===== src/rtl/xc_malu_issue.sv =====
// Request sequencer for the XCrypto multi-cycle ALU: drives the MALU valid/flush
// handshake, holds operands stable, and returns a registered writeback response.
module xc_malu_issue #(
  parameter int unsigned MAX_CYCLES = 72,
  parameter int unsigned CW         = 7
) (
  input  logic        clock,
  input  logic        resetn,

  input  logic        req_valid,
  output logic        req_ready,
  input  logic [4:0]  req_op,
  input  logic [2:0]  req_pw,
  input  logic        req_hi,
  input  logic [31:0] req_rs1,
  input  logic [31:0] req_rs2,
  input  logic [31:0] req_rs3,
  input  logic [4:0]  req_rd,
  input  logic        kill,

  output logic        malu_valid,
  output logic        malu_flush,
  output logic [13:0] malu_uop,
  output logic [4:0]  malu_pw,
  output logic [31:0] malu_rs1,
  output logic [31:0] malu_rs2,
  output logic [31:0] malu_rs3,
  input  logic [63:0] malu_result,
  input  logic        malu_ready,

  output logic        rsp_valid,
  input  logic        rsp_ready,
  output logic [4:0]  rsp_rd,
  output logic [31:0] rsp_data,
  output logic [31:0] rsp_data_hi,
  output logic        rsp_wide,
  output logic        rsp_err
);

  typedef enum logic [2:0] {
    StIdle,
    StRun,
    StFlush,
    StResp,
    StDrop
  } state_e;

  localparam logic [CW-1:0] CntLast = CW'(MAX_CYCLES - 1);

  state_e        state_q, state_d;
  logic [4:0]    op_q, op_d;
  logic [2:0]    pw_q, pw_d;
  logic          hi_q, hi_d;
  logic [31:0]   rs1_q, rs1_d;
  logic [31:0]   rs2_q, rs2_d;
  logic [31:0]   rs3_q, rs3_d;
  logic [4:0]    rd_q, rd_d;
  logic [CW-1:0] cnt_q, cnt_d;
  logic [63:0]   result_q, result_d;
  logic          err_q, err_d;

  logic req_legal;
  logic op_wide;

  assign req_legal = (req_op <= 5'd13) && (req_pw <= 3'd4);
  assign op_wide   = (op_q >= 5'd10);

  always_comb begin
    state_d  = state_q;
    op_d     = op_q;
    pw_d     = pw_q;
    hi_d     = hi_q;
    rs1_d    = rs1_q;
    rs2_d    = rs2_q;
    rs3_d    = rs3_q;
    rd_d     = rd_q;
    cnt_d    = cnt_q;
    result_d = result_q;
    err_d    = err_q;

    unique case (state_q)
      StIdle: begin
        if (!kill && req_valid) begin
          rd_d     = req_rd;
          result_d = '0;
          if (req_legal) begin
            op_d    = req_op;
            pw_d    = req_pw;
            hi_d    = req_hi;
            rs1_d   = req_rs1;
            rs2_d   = req_rs2;
            rs3_d   = req_rs3;
            cnt_d   = '0;
            err_d   = 1'b0;
            state_d = StRun;
          end else begin
            // Illegal encodings bypass the MALU and report an error directly.
            err_d   = 1'b1;
            state_d = StResp;
          end
        end
      end
      StRun: begin
        cnt_d = cnt_q + CW'(1);
        if (kill) begin
          state_d = StDrop;
        end else if (malu_ready) begin
          result_d = malu_result;
          state_d  = StFlush;
        end else if (cnt_q == CntLast) begin
          err_d   = 1'b1;
          state_d = StFlush;
        end
      end
      StFlush: begin
        state_d = kill ? StIdle : StResp;
      end
      StResp: begin
        if (kill || rsp_ready) begin
          state_d = StIdle;
        end
      end
      StDrop: begin
        state_d = StIdle;
      end
      default: begin
        state_d = StIdle;
      end
    endcase
  end

  always_ff @(posedge clock) begin
    if (!resetn) begin
      state_q  <= StIdle;
      op_q     <= '0;
      pw_q     <= '0;
      hi_q     <= 1'b0;
      rs1_q    <= '0;
      rs2_q    <= '0;
      rs3_q    <= '0;
      rd_q     <= '0;
      cnt_q    <= '0;
      result_q <= '0;
      err_q    <= 1'b0;
    end else begin
      state_q  <= state_d;
      op_q     <= op_d;
      pw_q     <= pw_d;
      hi_q     <= hi_d;
      rs1_q    <= rs1_d;
      rs2_q    <= rs2_d;
      rs3_q    <= rs3_d;
      rd_q     <= rd_d;
      cnt_q    <= cnt_d;
      result_q <= result_d;
      err_q    <= err_d;
    end
  end

  // Outputs are forced low while resetn is held, not only after the reset edge.
  always_comb begin
    req_ready   = 1'b0;
    malu_valid  = 1'b0;
    malu_flush  = 1'b0;
    malu_uop    = '0;
    malu_pw     = '0;
    malu_rs1    = '0;
    malu_rs2    = '0;
    malu_rs3    = '0;
    rsp_valid   = 1'b0;
    rsp_rd      = '0;
    rsp_data    = '0;
    rsp_data_hi = '0;
    rsp_wide    = 1'b0;
    rsp_err     = 1'b0;

    if (resetn) begin
      malu_rs1 = rs1_q;
      malu_rs2 = rs2_q;
      malu_rs3 = rs3_q;
      unique case (state_q)
        StIdle: begin
          req_ready = 1'b1;
        end
        StRun: begin
          malu_valid = 1'b1;
          malu_uop   = 14'(1) << op_q;
          malu_pw    = 5'(1) << pw_q;
        end
        StFlush, StDrop: begin
          malu_flush = 1'b1;
        end
        StResp: begin
          rsp_valid = !kill;
          rsp_rd    = rd_q;
          rsp_err   = err_q;
          if (!err_q) begin
            rsp_wide    = op_wide;
            rsp_data    = (!op_wide && hi_q) ? result_q[63:32] : result_q[31:0];
            rsp_data_hi = op_wide ? result_q[63:32] : 32'd0;
          end
        end
        default: begin
        end
      endcase
    end
  end

endmodule


===== config.mk =====
export PLATFORM = ihp-sg13g2
export DESIGN_NAME = xc_malu_issue
export DESIGN_NICKNAME = d
export VERILOG_FILES = /design/src/rtl/xc_malu_issue.sv
export SDC_FILE = /design/constraint.sdc
export NUM_CORES = 1
export LEC_CHECK = 0
export ABC_AREA = 1
export ABC_CLOCK_PERIOD_IN_PS = 1400
export BUFFER_PORTS_ARGS = -buffer_cell sg13g2_buf_2
export CAP_MARGIN = 20
export CORE_MARGIN = 35
export CORE_UTILIZATION = 40
export DETAILED_ROUTE_END_ITERATION = 8
export PLACE_DENSITY_LB_ADDON = 0.08
export SLEW_MARGIN = 20
export SYNTH_ARGS = -nofsm -noshare
export SYNTH_HDL_FRONTEND = slang
export SYNTH_SLANG_ARGS = --single-unit

===== constraint.sdc =====
create_clock -name clock -period 1.4 [get_ports clock]
set_input_delay 0.28 -clock clock [delete_from_list [all_inputs] [get_ports clock]]
set_output_delay 0.28 -clock clock [all_outputs]
set_load 0.1 [all_outputs]

==> reports/qor.log, run 1 <==
[setup_path] Worst path max stage delay 0.22 ns
[drt] total number of vias 10100
[drt] detailed-routing iteration count for the pre-antenna-repair pass 5
[floorplan] DIE HEIGHT 282 um
[timing] minimum period implied by the final worst setup slack 1.87 ns
[place] number of I/O port buffers 369
[drt] average vias per placed instance 5.11
[timing] Least-Margin Pin Slew 0.287 ns
[synth] post-synth cell types 25
[drt] detail-routed net length per standard cell 29.2 um
[min_path] worst min-delay path startpoint malu_result[13]
[clock_tree] count of H-tree levels built during CTS 5
[pwr] proportion of power drawn by the clock network 0.307
[clock_tree] clock buffers created by TritonCTS 49
[setup_path] CP dominant cell by count sg13g2_nor3_2
[pwr] Internal Pwr Total 0.0130 W
[pwr] leakage 1110 nW
[global_route] Total Routing Usage GR 0.0927
[pwr] sequential share of power 0.500
[clock_tree] CTS Hold Buffers Added 0
[global_route] initial antenna violation count 0
[synth] mean area per synthesized cell 14.3 um2
[floorplan] core outline area 0.0439 mm2
[global_route] via count of the first global-routing pass 10500
[drt] detailed router's first-iteration violation count 505
[run_status] outcome finished, violations left
[pwr] combinational cell fraction of total power 0.193
[floorplan] die area 0.0793 mm2
[floorplan] Row Count 55
[global_route] pin count of the biggest net entering global routing 17
[setup_path] r2r setup slk 0.02 ns
[setup_path] Critical Path Fanout Max 4
[setup_path] critical setup path kind register to primary output
[pwr] Peak supply drop 0.0145 V
[run_status] violations in the final reports max-fanout violations, negative setup slack
[synth] share of the synthesized area in the top cell type 0.506
[setup_path] cell chain of the critical path inv_2, nor3_2, inv_8, nor2_2, nand3_1, nand2b_2, nor3_2, buf_16
[synth] Post-synth top cells 282 x sg13g2_a21oi_1, 251 x sg13g2_inv_1, 185 x sg13g2_dfrbpq_1
[clock_tree] clk root buf sg13g2_buf_8
[finish] P&R area growth vs syn 85.7%
[timing] Peak Freq 535 MHz
[setup_path] type of origin of the critical path register
[timing] TNS Setup -33.85 ns
[finish] count of nets after finishing 2145
[floorplan] starting density of the core 0.408
[pwr] switching power share of the total 0.222
[setup_path] data required time at the worst endpoint 1.12 ns
[clock_tree] Longest Clk Path Bufs 3
[finish] share of layout cells above drive strength 1 0.345
[drt] wirelength, routed 57600 um
[clock_tree] Sink Count 185
[setup_path] highest-delay cell along the critical path sg13g2_nand2b_2
[timing] number of pins exceeding their max-slew limit in the final report 0
[synth] synthesized cell area 0.0179 mm2
[place] Detail Placement HPWL 48900 um
[synth] Cells after Synth 1254
[setup_path] R2R Path End result_q[15]
[place] cell count after placement 1900
[finish] number of non-filler instances in the completed layout 1972
[drt] DRC Markers 0
[setup_path] length in cells of the worst reg-to-reg path 13
[timing] final critical-path setup slack -0.470 ns
[pwr] total power density per cell area 505 mW/mm2
[global_route] grt ovf 0
[min_path] worst hold path endpoint result_q[13]
[drt] number of nets still failing antenna checks after routing 0
[floorplan] Taps Inserted 0
[floorplan] Boundary Pins 370
[timing] final number of setup-violating endpoints 92
[synth] ranking of synthesized cells by area sg13g2_dfrbpq_1 51%, sg13g2_a21oi_1 14%, sg13g2_inv_1 7.6%, sg13g2_o21ai_1 7.5%, sg13g2_nand2_1 7.2%
[synth] Yosys top cell by area sg13g2_dfrbpq_1
[timing] max-fanout violation count 1
[setup_path] critical path endpoint category primary output
[flow_run] number of max-cap violations 0
[synth] most frequent cell after synthesis sg13g2_a21oi_1
[synth] Yosys reg bits 185
[timing] unrepaired setup endpoints after global routing yes
[pwr] net switching power figure 0.00372 W
[clock_tree] clock tree from TritonCTS built
[floorplan] die extent in x 282 um
[finish] number of antenna repair diodes 0
[setup_path] arrival time worst endpoint 1.59 ns
[synth] Seq/Total Area, Yosys 0.506
[timing] remaining max-slew budget at the tightest pin 0.885
[global_route] global-route wire length before repair 82200 um
[synth] Primary FF master, synth sg13g2_dfrbpq_1
[timing] post-route fraction of the period consumed by the critical path 1.34
[clock_tree] clock transition at the registers of the reported paths 0.03 ns
[place] weighted congestion at the end of routability-driven global placement 0.601
[min_path] hold-critical path depth 3
[synth] Synth warnings 1
[min_path] classification of the worst-slack hold path input pin to register
[setup_path] source of the worst register-to-register timing path state_q[0]
[timing] Worst Clk Skew 0.0129 ns
[timing] Final Hold Violating Endpoints 0
[clock_tree] insertion delay of the later-clocked pin in the worst-skew pair 0.38 ns
==> layout by cell type (no fill, tap or decap), drive strengths merged, types with 2 or more instances in the layout <==
cell type / instances
nand2b: 2
dfrbpq: 185
o21ai: 147
a21oi: 282
inv: 262
nor2b: 39
nor4: 11
tiehi: 185
nand3: 12
buf: 625
nand2: 179
nor3: 14
nor2: 27
==> routing by layer <==
| layer | track usage | up-vias | routed length (um) |
|---|---|---|---|
| Metal1 | - | 5356 | - |
| Metal2 | 0.216 | 4543 | 29500 |
| Metal4 | 0.00275 | 0 | 1420 |
| Metal5 | 0 | - | 0 |
| Metal3 | 0.158 | 183 | 26700 |
==> cell type report <==
| cell class | instances | area (um2) |
|---|---|---|
| Tie cell | 185 | 1340 |
| Inverter | 255 | 1450 |
| Clock inverter | 7 | 38.1 |
| Clock buffer | 51 | 1520 |
| Multi-Input combinational cell | 715 | 6730 |
| Sequential cell | 185 | 9070 |
| Timing Repair Buffer | 574 | 13100 |
| Fill cell | 1815 | 10700 |
==> stage by stage <==
stage                     hold slack [ns]  setup slack [ns]  utilization  instance area [um2]  total power, W
after floorplan                     0.261            -0.607            -                19800          0.0102
after global placement              0.271            -0.202        0.703                30900          0.0114
after detailed placement            0.274            -0.223        0.703                30900          0.0115
after CTS                          0.0460            -0.487        0.745                32700          0.0167
after global routing               0.0290            -0.574        0.757                33200          0.0174
final                              0.0798            -0.470        0.757                33200          0.0168
==> what timing repair did <==
action / 4_1_cts / 5_1_grt
resized for setup: 46 / 72
setup buffers: 14 / 13
endpoints found under the setup margin: 199 / 191
pin swaps: 11 / 23
==> sequential cells by signal, indices dropped and copies added (netlist names) <==
| name | cells |
|---|---|
| rd_q | 5 |
| cnt_q | 7 |
| result_q | 64 |
| rs3_q | 32 |
| err_q | 1 |
| rs2_q | 32 |
| hi_q | 1 |
| rs1_q | 32 |
| state_q | 3 |
| op_q | 5 |
| pw_q | 3 |
==> logic make-up (layout without fill, tap and decap cells) <==
logic type | after synthesis | in the layout | synth area share
buffers and inverters | 353 | 887 | 0.148
flip-flops | 185 | 185 | 0.506
AND/OR/NAND/NOR | 286 | 286 | 0.128
other | 1 | 185 | 0.000406
AO/OA/AOI/OAI | 429 | 429 | 0.217
==> worst max path at each step <==
stage / startpoint / end / slack (ns) / cells after the start
after CTS: state_q[0] / malu_uop[2] / -0.49 / 8
after global placement: state_q[0] / malu_uop[6] / -0.20 / 8
after floorplan: resetn / rsp_data_hi[10] / -0.61 / 8
final: state_q[0] / malu_uop[4] / -0.47 / 8
after global routing: state_q[2] / rsp_data[5] / -0.57 / 11
after detailed placement: state_q[0] / malu_uop[7] / -0.22 / 8
==> critical path: cells and delay by family, from the launching register on <==
family,cells,cell delay [ns]
simple gates,5,0.81
buf+inv,3,0.21
flops,1,0.19
==> power by group through the flow <==
stage               clock network [W]  registers, W  logic [W]
floorplan                           0       0.00833    0.00191
global placement                    0       0.00843    0.00293
detailed placement                  0       0.00845    0.00301
CTS                           0.00522       0.00839    0.00308
global route                  0.00544       0.00844    0.00347
finish                        0.00515       0.00838    0.00324
Note: power is estimated with default switching activity, not from simulation.
==> run 2: changes to the inputs <==
--- a/config.mk
+++ b/config.mk
@@ -6,7 +6,7 @@
 export NUM_CORES = 1
 export LEC_CHECK = 0
 export ABC_AREA = 1
-export ABC_CLOCK_PERIOD_IN_PS = 1400
+export ABC_CLOCK_PERIOD_IN_PS = 1950
 export BUFFER_PORTS_ARGS = -buffer_cell sg13g2_buf_2
 export CAP_MARGIN = 20
 export CORE_MARGIN = 35
==> constraint.sdc (replaced) <==
create_clock -name clock -period 1.95 [get_ports clock]
set_input_delay 0.39 -clock clock [delete_from_list [all_inputs] [get_ports clock]]
set_output_delay 0.39 -clock clock [all_outputs]
set_load 0.1 [all_outputs]
==> run 2 against run 1 <==
Against the previous run:
- the flow still finishes with violations (max-fanout violations, negative setup slack)
- clock skew grew 0.0015 ns
- die area is the same
- highest routed layer unchanged
- first-iteration DRC count shrank 12%
- sequential share of layout area grew 2.5 points
- cell count shrank 0.61%
- largest power group unchanged
- final area shrank 8.3%
- total power shrank 31%
- sequential power shrank 28%
- routed wire length shrank 3.2%
- non-clock buffer count shrank 10
==> reports/qor.log, run 2 (same netlist as run 1, synthesis figures left out) <==
[timing] Post-Route Hold Slack 0.191 ns [+0.111 ns]
[setup_path] critical setup path kind register to primary output
[finish] commonest non-fill, non-tap cells in the layout 255 x sg13g2_inv_1, 250 x sg13g2_a21oi_1, 249 x sg13g2_buf_2
[drt] DRC Markers 0 [unchanged]
[finish] number of antenna repair diodes 0 [unchanged]
[timing] TNS Setup -0.258 ns [+33.59 ns]
[setup_path] data required time at the worst endpoint 1.56 ns [+0.44 ns]
[finish] leading cell type in the layout, fill and taps excluded sg13g2_inv_1
[drt] detailed router's first-iteration violation count 443 [-12%]
[finish] count of nets after finishing 2135 [-0.47%]
[timing] number of pins exceeding their max-slew limit in the final report 0 [unchanged]
[timing] unrepaired setup endpoints after global routing yes
[clock_tree] clock transition at the registers of the reported paths 0.03 ns [about the same]
[pwr] leakage 1190 nW [+6.7%]
[place] number of I/O port buffers 369 [unchanged]
[timing] Least-Margin Pin Slew 0.303 ns [+0.0160 ns]
[drt] wirelength, routed 55800 um [-3.2%]
[floorplan] Boundary Pins 370 [unchanged]
[floorplan] die extent in x 282 um [unchanged]
[global_route] Total Routing Usage GR 0.0894 [-0.00321]
[drt] number of nets still failing antenna checks after routing 0 [unchanged]
[min_path] worst min-delay path startpoint malu_result[57]
[timing] final number of setup-violating endpoints 9 [-90%]
[clock_tree] clk root buf sg13g2_buf_8
[timing] minimum period implied by the final worst setup slack 2.02 ns
[clock_tree] Longest Clk Path Bufs 3 [unchanged]
[floorplan] die area 0.0793 mm2 [unchanged]
[min_path] hold-critical path depth 3 [unchanged]
[min_path] classification of the worst-slack hold path input pin to register
[setup_path] length in cells of the worst reg-to-reg path 9 [-4]
[setup_path] R2R Path End result_q[35]
[global_route] via count of the first global-routing pass 10300 [-1.3%]
[drt] average vias per placed instance 5.11 [about the same]
[clock_tree] Sink Count 185 [unchanged]
[timing] Final Hold Violating Endpoints 0 [unchanged]
[clock_tree] insertion delay of the later-clocked pin in the worst-skew pair 0.38 ns [about the same]
[run_status] violations in the final reports max-fanout violations, negative setup slack
[run_status] outcome finished, violations left
[setup_path] type of origin of the critical path register
[global_route] global-route wire length before repair 79200 um [-3.7%]
[pwr] total power density per cell area 381 mW/mm2 [-24%]
[timing] post-route fraction of the period consumed by the critical path 1.03
[drt] detailed-routing iteration count for the pre-antenna-repair pass 4 [-1]
[floorplan] DIE HEIGHT 282 um [unchanged]
[setup_path] Critical Path Fanout Max 4 [unchanged]
[timing] Peak Freq 496 MHz
[clock_tree] count of H-tree levels built during CTS 5 [unchanged]
[finish] max FFs per register 64 [unchanged]
[finish] P&R area growth vs syn 70.3%
[setup_path] arrival time worst endpoint 1.63 ns [+0.04 ns]
[pwr] post-route total power 0.0116 W [-31%]
[finish] layout filler cell count 2032 [+12%]
[pwr] Peak supply drop 0.00911 V [-37%]
[timing] Worst Clk Skew 0.0144 ns [+0.00146 ns]
[timing] max-fanout violation count 1 [unchanged]
[place] Detail Placement HPWL 46800 um [-4.3%]
[global_route] initial antenna violation count 0 [unchanged]
[clock_tree] clock buffers created by TritonCTS 49 [unchanged]
[global_route] pin count of the biggest net entering global routing 17 [unchanged]
[finish] register name with the most flops result_q
[place] weighted congestion at the end of routability-driven global placement 0.602 [+0.20%]
[flow_run] number of max-cap violations 0 [unchanged]
[global_route] grt ovf 0 [unchanged]
[drt] detail-routed net length per standard cell 28.5 um [-2.6%]
[clock_tree] clock tree from TritonCTS built
[setup_path] source of the worst register-to-register timing path state_q[0]
[timing] final critical-path setup slack -0.0665 ns [+0.403 ns]
[floorplan] Row Count 55 [unchanged]
[floorplan] Taps Inserted 0 [unchanged]
[floorplan] core outline area 0.0439 mm2 [unchanged]
[setup_path] r2r setup slk 0.18 ns [+0.16 ns]
[finish] fraction of the core area covered by cells at the end of the flow 0.694 [-0.0628]
[floorplan] starting density of the core 0.408 [unchanged]
[drt] total number of vias 10000 [-0.65%]
[timing] remaining max-slew budget at the tightest pin 0.879 [-0.00638]
[min_path] worst hold path endpoint result_q[57]
[clock_tree] CTS Hold Buffers Added 0 [unchanged]
[setup_path] critical path endpoint category primary output
[finish] share of layout cells above drive strength 1 0.289 [-0.0560]
run 2: cell types whose count changed in the layout (fill, tap and decap cells not counted), moves of 4 or more:
cell	delta
sg13g2_buf_16	-51
sg13g2_buf_4	-30
sg13g2_buf_8	-25
sg13g2_buf_1	+79
sg13g2_nor2_1	+7
sg13g2_nor2_2	-7
sg13g2_nor4_1	+5
sg13g2_a21oi_2	-4
sg13g2_a21oi_1	+4
sg13g2_inv_2	-4
sg13g2_inv_1	+4
sg13g2_nor4_2	-5
sg13g2_buf_2	+15
run 2: where the power goes:
part	internal, W	total [W]	switching (W)
sequential	0.00581	0.00602	0.000207
clock	0.00245	0.00366	0.00121
combinational	0.000790	0.00195	0.00116
run 2: worst max path at each step:
stage	start	endpoint	slack, ns	cells after the start
after CTS	state_q[0]	malu_uop[0]	-0.04	9
after global placement	resetn	result_q[35]	0.08	8
after detailed placement	resetn	rsp_data[3]	0.07	9
final	state_q[0]	malu_uop[5]	-0.07	9
after floorplan	resetn	malu_pw[0]	-0.47	7
after global routing	state_q[2]	malu_uop[2]	-0.18	7
run 2: stage by stage:
step | cells | setup slack [ns] | area [um2]
after floorplan | 1438 | -0.474 | 19500
after global placement | 1878 | 0.0832 | 28200
after detailed placement | 1878 | 0.0662 | 28200
after CTS | 1949 | -0.0446 | 30100
after global routing | 1960 | -0.179 | 30500
final | 1960 | -0.0665 | 30500
run 2: critical path, stage by stage, from the launching register on:
cell and delay, ns:
sg13g2_dfrbpq_2 0.20, sg13g2_inv_4 0.03, sg13g2_nor3_2 0.19, sg13g2_inv_8 0.05
sg13g2_nor2_2 0.09, sg13g2_nand3_1 0.12, sg13g2_buf_1 0.10, sg13g2_nand2b_2 0.15
sg13g2_nor3_2 0.19, sg13g2_buf_16 0.14
run 2: cell type report:
class / count / area [um2] / share of cell area
clock buffer: 49 / 1500 / 0.0494
timing repair buffer: 564 / 10500 / 0.343
clock inverter: 7 / 38.1 / 0.00125
inverter: 255 / 1440 / 0.0472
sequential: 185 / 9070 / 0.298
multi-input combinational: 715 / 6610 / 0.217
tie: 185 / 1340 / 0.0441
run 2: timing repair:
action	CTS	global route
endpoints found under the setup margin	80	84
resized for setup	46	39
pin swaps	15	15
setup buffers	15	11
run 2: per-layer routing:
layer | wire (um) | vias to the layer above | GRT usage
Metal3 | 26500 | 184 | 0.155
Metal4 | 1020 | 0 | 0.000530
Metal2 | 28300 | 4485 | 0.207
Metal1 | - | 5347 | -
Metal5 | 0 | - | 0
==> run 3: changes to the inputs <==
--- a/config.mk
+++ b/config.mk
@@ -5,7 +5,6 @@
 export SDC_FILE = /design/constraint.sdc
 export NUM_CORES = 1
 export LEC_CHECK = 0
-export ABC_AREA = 1
 export ABC_CLOCK_PERIOD_IN_PS = 1950
 export BUFFER_PORTS_ARGS = -buffer_cell sg13g2_buf_2
 export CAP_MARGIN = 20
==> run 3 against run 2 <==
Against the previous run:
- the flow finishes with violations (max-fanout violations)
- via count grew 4.6%
- maximum frequency rose by 9.0%
- highest routed layer unchanged
- sequential power is 12% lower
- cell count decreased by 3.5%
- clock-buffer cell count stayed put
==> reports/qor.log, run 3 <==
[pwr] leakage 1200 nW [+0.73%]
[floorplan] Taps Inserted 0 [unchanged]
[min_path] hold-critical path depth 3 [unchanged]
[timing] Least-Margin Pin Slew 0.322 ns [+0.0185 ns]
[floorplan] DIE HEIGHT 281 um [about the same]
[pwr] combinational cell fraction of total power 0.097 [-0.070]
[clock_tree] clock buffers created by TritonCTS 49 [unchanged]
[synth] synthesized cell area 0.0179 mm2 [-0.25%]
[timing] TNS Setup 0 ns [+0.258 ns]
[floorplan] core outline area 0.0439 mm2 [unchanged]
[synth] post-synth cell types 31 [+24%]
[drt] detailed router's first-iteration violation count 485 [+9.5%]
[floorplan] Boundary Pins 370 [unchanged]
[clock_tree] clock transition at the registers of the reported paths 0.03 ns [about the same]
[pwr] Peak supply drop 0.00615 V [-33%]
[global_route] global route hottest layer Metal2
[floorplan] die extent in x 281 um [about the same]
[clock_tree] Longest Clk Path Bufs 3 [unchanged]
[finish] multi-input logic area 0.00800 mm2 [+21%]
[min_path] worst min-delay path startpoint req_rs1[6]
[synth] XOR/XNOR share of the synthesized area 0.00163 [+0.00163]
[synth] ranking of synthesized cells by area sg13g2_dfrbpq_1 51%, sg13g2_a21oi_1 11%, sg13g2_nand3_1 8.9%, sg13g2_and2_1 7.0%, sg13g2_nand2_1 6.1%
[global_route] global-route track usage on Metal4 0.00202 [+0.00149]
[clock_tree] clock tree from TritonCTS built
[finish] layout filler cell count 2191 [+7.8%]
[place] Detail Placement HPWL 49100 um [+5.0%]
[pwr] total power density per cell area 339 mW/mm2 [-11%]
[timing] max-fanout violation count 1 [unchanged]
[pwr] Internal Pwr Total 0.00805 W [-11%]
[finish] number of antenna repair diodes 0 [unchanged]
[finish] share of layout cells above drive strength 1 0.305 [+0.0153]
[run_status] violations in the final reports max-fanout violations
[global_route] global-route wire length before repair 84800 um [+7.1%]
[setup_path] critical path endpoint category primary output
[synth] main combinational cell family by area after synthesis simple AND/OR/NAND/NOR gates
[finish] register name with the most flops result_q
[drt] average vias per placed instance 5.54 [+8.5%]
[global_route] Metal3 Usage GRT 0.167 [+0.0123]
[global_route] Total Routing Usage GR 0.0948 [+0.00535]
[timing] final number of setup-violating endpoints 0 [-9]
[finish] sequential standard cell area 0.00907 mm2 [about the same]
[synth] fraction of the mapped netlist area in compound gates 0.173 [-0.0441]
[synth] Yosys reg bits 185 [unchanged]
[synth] Primary FF master, synth sg13g2_dfrbpq_1
[global_route] initial antenna violation count 0 [unchanged]
[setup_path] length in cells of the worst reg-to-reg path 9 [unchanged]
[timing] Final Hold Violating Endpoints 0 [unchanged]
[min_path] classification of the worst-slack hold path input pin to register
[clock_tree] clk root buf sg13g2_buf_8
[synth] synthesized-area fraction occupied by and/or/nand/nor cells 0.251 [+0.123]
[synth] mean area per synthesized cell 15.0 um2 [+5.1%]
[drt] number of nets still failing antenna checks after routing 0 [unchanged]
[finish] max FFs per register 64 [unchanged]
[setup_path] critical setup path kind input pin to primary output
[setup_path] arrival time worst endpoint 1.46 ns [-0.17 ns]
[run_status] outcome finished, violations left
[setup_path] source of the worst register-to-register timing path state_q[2]
[timing] Worst Clk Skew 0.00495 ns [-0.00944 ns]
[setup_path] type of origin of the critical path input pin
[global_route] grt ovf 0 [unchanged]
[drt] detailed-routing iteration count for the pre-antenna-repair pass 5 [+1]
[global_route] global routing Metal2 resource utilization 0.214 [+0.00716]
[setup_path] data required time at the worst endpoint 1.56 ns [about the same]
[clock_tree] Sink Count 185 [unchanged]
[global_route] via count of the first global-routing pass 10900 [+5.2%]
[setup_path] Worst setup startpoint resetn
[finish] commonest non-fill, non-tap cells in the layout 280 x sg13g2_buf_2, 185 x sg13g2_a21oi_1, 185 x sg13g2_tiehi
[finish] leading cell type in the layout, fill and taps excluded sg13g2_buf_2
[timing] number of pins exceeding their max-slew limit in the final report 0 [unchanged]
[pwr] net switching power figure 0.00189 W [-26%]
[clock_tree] insertion delay of the later-clocked pin in the worst-skew pair 0.37 ns [about the same]
[place] number of I/O port buffers 369 [unchanged]
[pwr] sequential share of power 0.533 [+0.015]
[place] weighted congestion at the end of routability-driven global placement 0.596 [-1.0%]
[floorplan] starting density of the core 0.407 [-0.00103]
[clock_tree] count of H-tree levels built during CTS 5 [unchanged]
[pwr] proportion of power drawn by the clock network 0.370 [+0.055]
[pwr] switching power share of the total 0.190 [-0.0312]
[setup_path] Critical Path Fanout Max 8 [+4]
[place] cell area after placement 0.0274 mm2 [-3.0%]
[finish] P&R area growth vs syn 64.5%
[synth] share of the synthesized area in the top cell type 0.508 [+0.00129]
[synth] mux share of post-synthesis cell area 0.00203 [+0.00203]
[drt] total number of vias 10500 [+4.6%]
[timing] minimum period implied by the final worst setup slack 1.85 ns [-0.167 ns]
[synth] Post-synth top cells 217 x sg13g2_a21oi_1, 185 x sg13g2_dfrbpq_1, 176 x sg13g2_nand3_1
[drt] wirelength, routed 59200 um [+6.1%]
[synth] Cells after Synth 1190 [-5.1%]
[timing] post-route fraction of the period consumed by the critical path 0.948 [-0.0858]
[global_route] pin count of the biggest net entering global routing 17 [unchanged]
[timing] Peak Freq 541 MHz [+9.0%]
[finish] post-route standard cell area excluding fillers 0.0294 mm2 [-3.6%]
[drt] DRC Markers 0 [unchanged]
[synth] most frequent cell after synthesis sg13g2_a21oi_1
[floorplan] Row Count 55 [unchanged]
[floorplan] die area 0.0791 mm2 [-0.19%]
[timing] unrepaired setup endpoints after global routing yes
[synth] Yosys top cell by area sg13g2_dfrbpq_1
[flow_run] number of max-cap violations 0 [unchanged]
[timing] remaining max-slew budget at the tightest pin 0.872 [-0.00737]
[synth] Synth warnings 1 [unchanged]
[clock_tree] CTS Hold Buffers Added 0 [unchanged]
[synth] Seq/Total Area, Yosys 0.508 [+0.00129]
[drt] detail-routed net length per standard cell 31.3 um [+10%]
[finish] count of nets after finishing 2066 [-3.2%]
==> run 3: changes by cell type in the layout (fill, tap and decap cells not counted), sizes merged, moves of 7 or more <==
| cell | change |
|---|---|
| a21oi | -64 |
| and2 | +137 |
| buf | +22 |
| inv | -240 |
| nand2 | -27 |
| nand3 | +164 |
| nor2 | -7 |
| nor2b | -37 |
| o21ai | -30 |
==> run 3: power groups by stage <==
stage	combinational [W]	sequential (W)	clock, W
final	0.000961	0.00530	0.00368
after global routing	0.00104	0.00531	0.00389
after CTS	0.000942	0.00530	0.00373
after detailed placement	0.000932	0.00535	0
after global placement	0.000919	0.00535	0
after floorplan	0.000537	0.00533	0
==> run 3: final cells by class <==
class                      count  area share
sequential                   185       0.309
multi-input combinational    864       0.273
inverter                      15     0.00297
timing repair buffer         586       0.317
clock inverter                 7     0.00130
tie                          185      0.0457
clock buffer                  49      0.0512
==> run 3: timing repair <==
item	4_1_cts	5_1_grt
pin swaps	5	26
setup buffers	7	13
resized for setup	37	38
setup endpoints to repair	75	74
cloned	0	0
==> run 3: stage by stage <==
stage                     std cells  utilization  power, W  hold WS, ns  setup WS (ns)
after floorplan                1374            -   0.00587        0.273         -0.357
final                          1891        0.669   0.00994        0.192          0.101
after global placement         1813        0.623   0.00627        0.283         0.0876
after CTS                      1878        0.663   0.00997        0.163       -0.00757
after global routing           1891        0.669    0.0102        0.157        -0.0285
after detailed placement       1815        0.624   0.00628        0.288         0.0593
==> run 3: cell families after synthesis <==
| group | after synthesis |
|---|---|
| AND/OR/NAND/NOR | 521 |
| AO/OA/AOI/OAI | 339 |
| flip-flops | 185 |
| buffers and inverters | 140 |
| XOR/XNOR | 2 |
| multiplexers | 2 |
| other | 1 |
==> run 3: critical path, cell delays in order <==
cell and delay (ns):
sg13g2_buf_2 0.07, sg13g2_buf_2 0.12, sg13g2_buf_2 0.14, sg13g2_buf_1 0.19, sg13g2_buf_1 0.19, sg13g2_and2_1 0.13
sg13g2_buf_2 0.22
==> run 3: per-layer routing <==
layer / routed length (um) / part of all wire
Metal5: 0 / 0
Metal2: 29100 / 0.49
Metal4: 1240 / 0.021
Metal3: 28900 / 0.49
==> run 3: worst paths after layout <==
kind                            slack [ns]      endpoint
worst min register to register        0.29  result_q[13]
worst min-delay path                  0.19      rs1_q[6]
worst max register to register        0.25   result_q[1]
worst max-delay path                  0.10  malu_rs3[30]
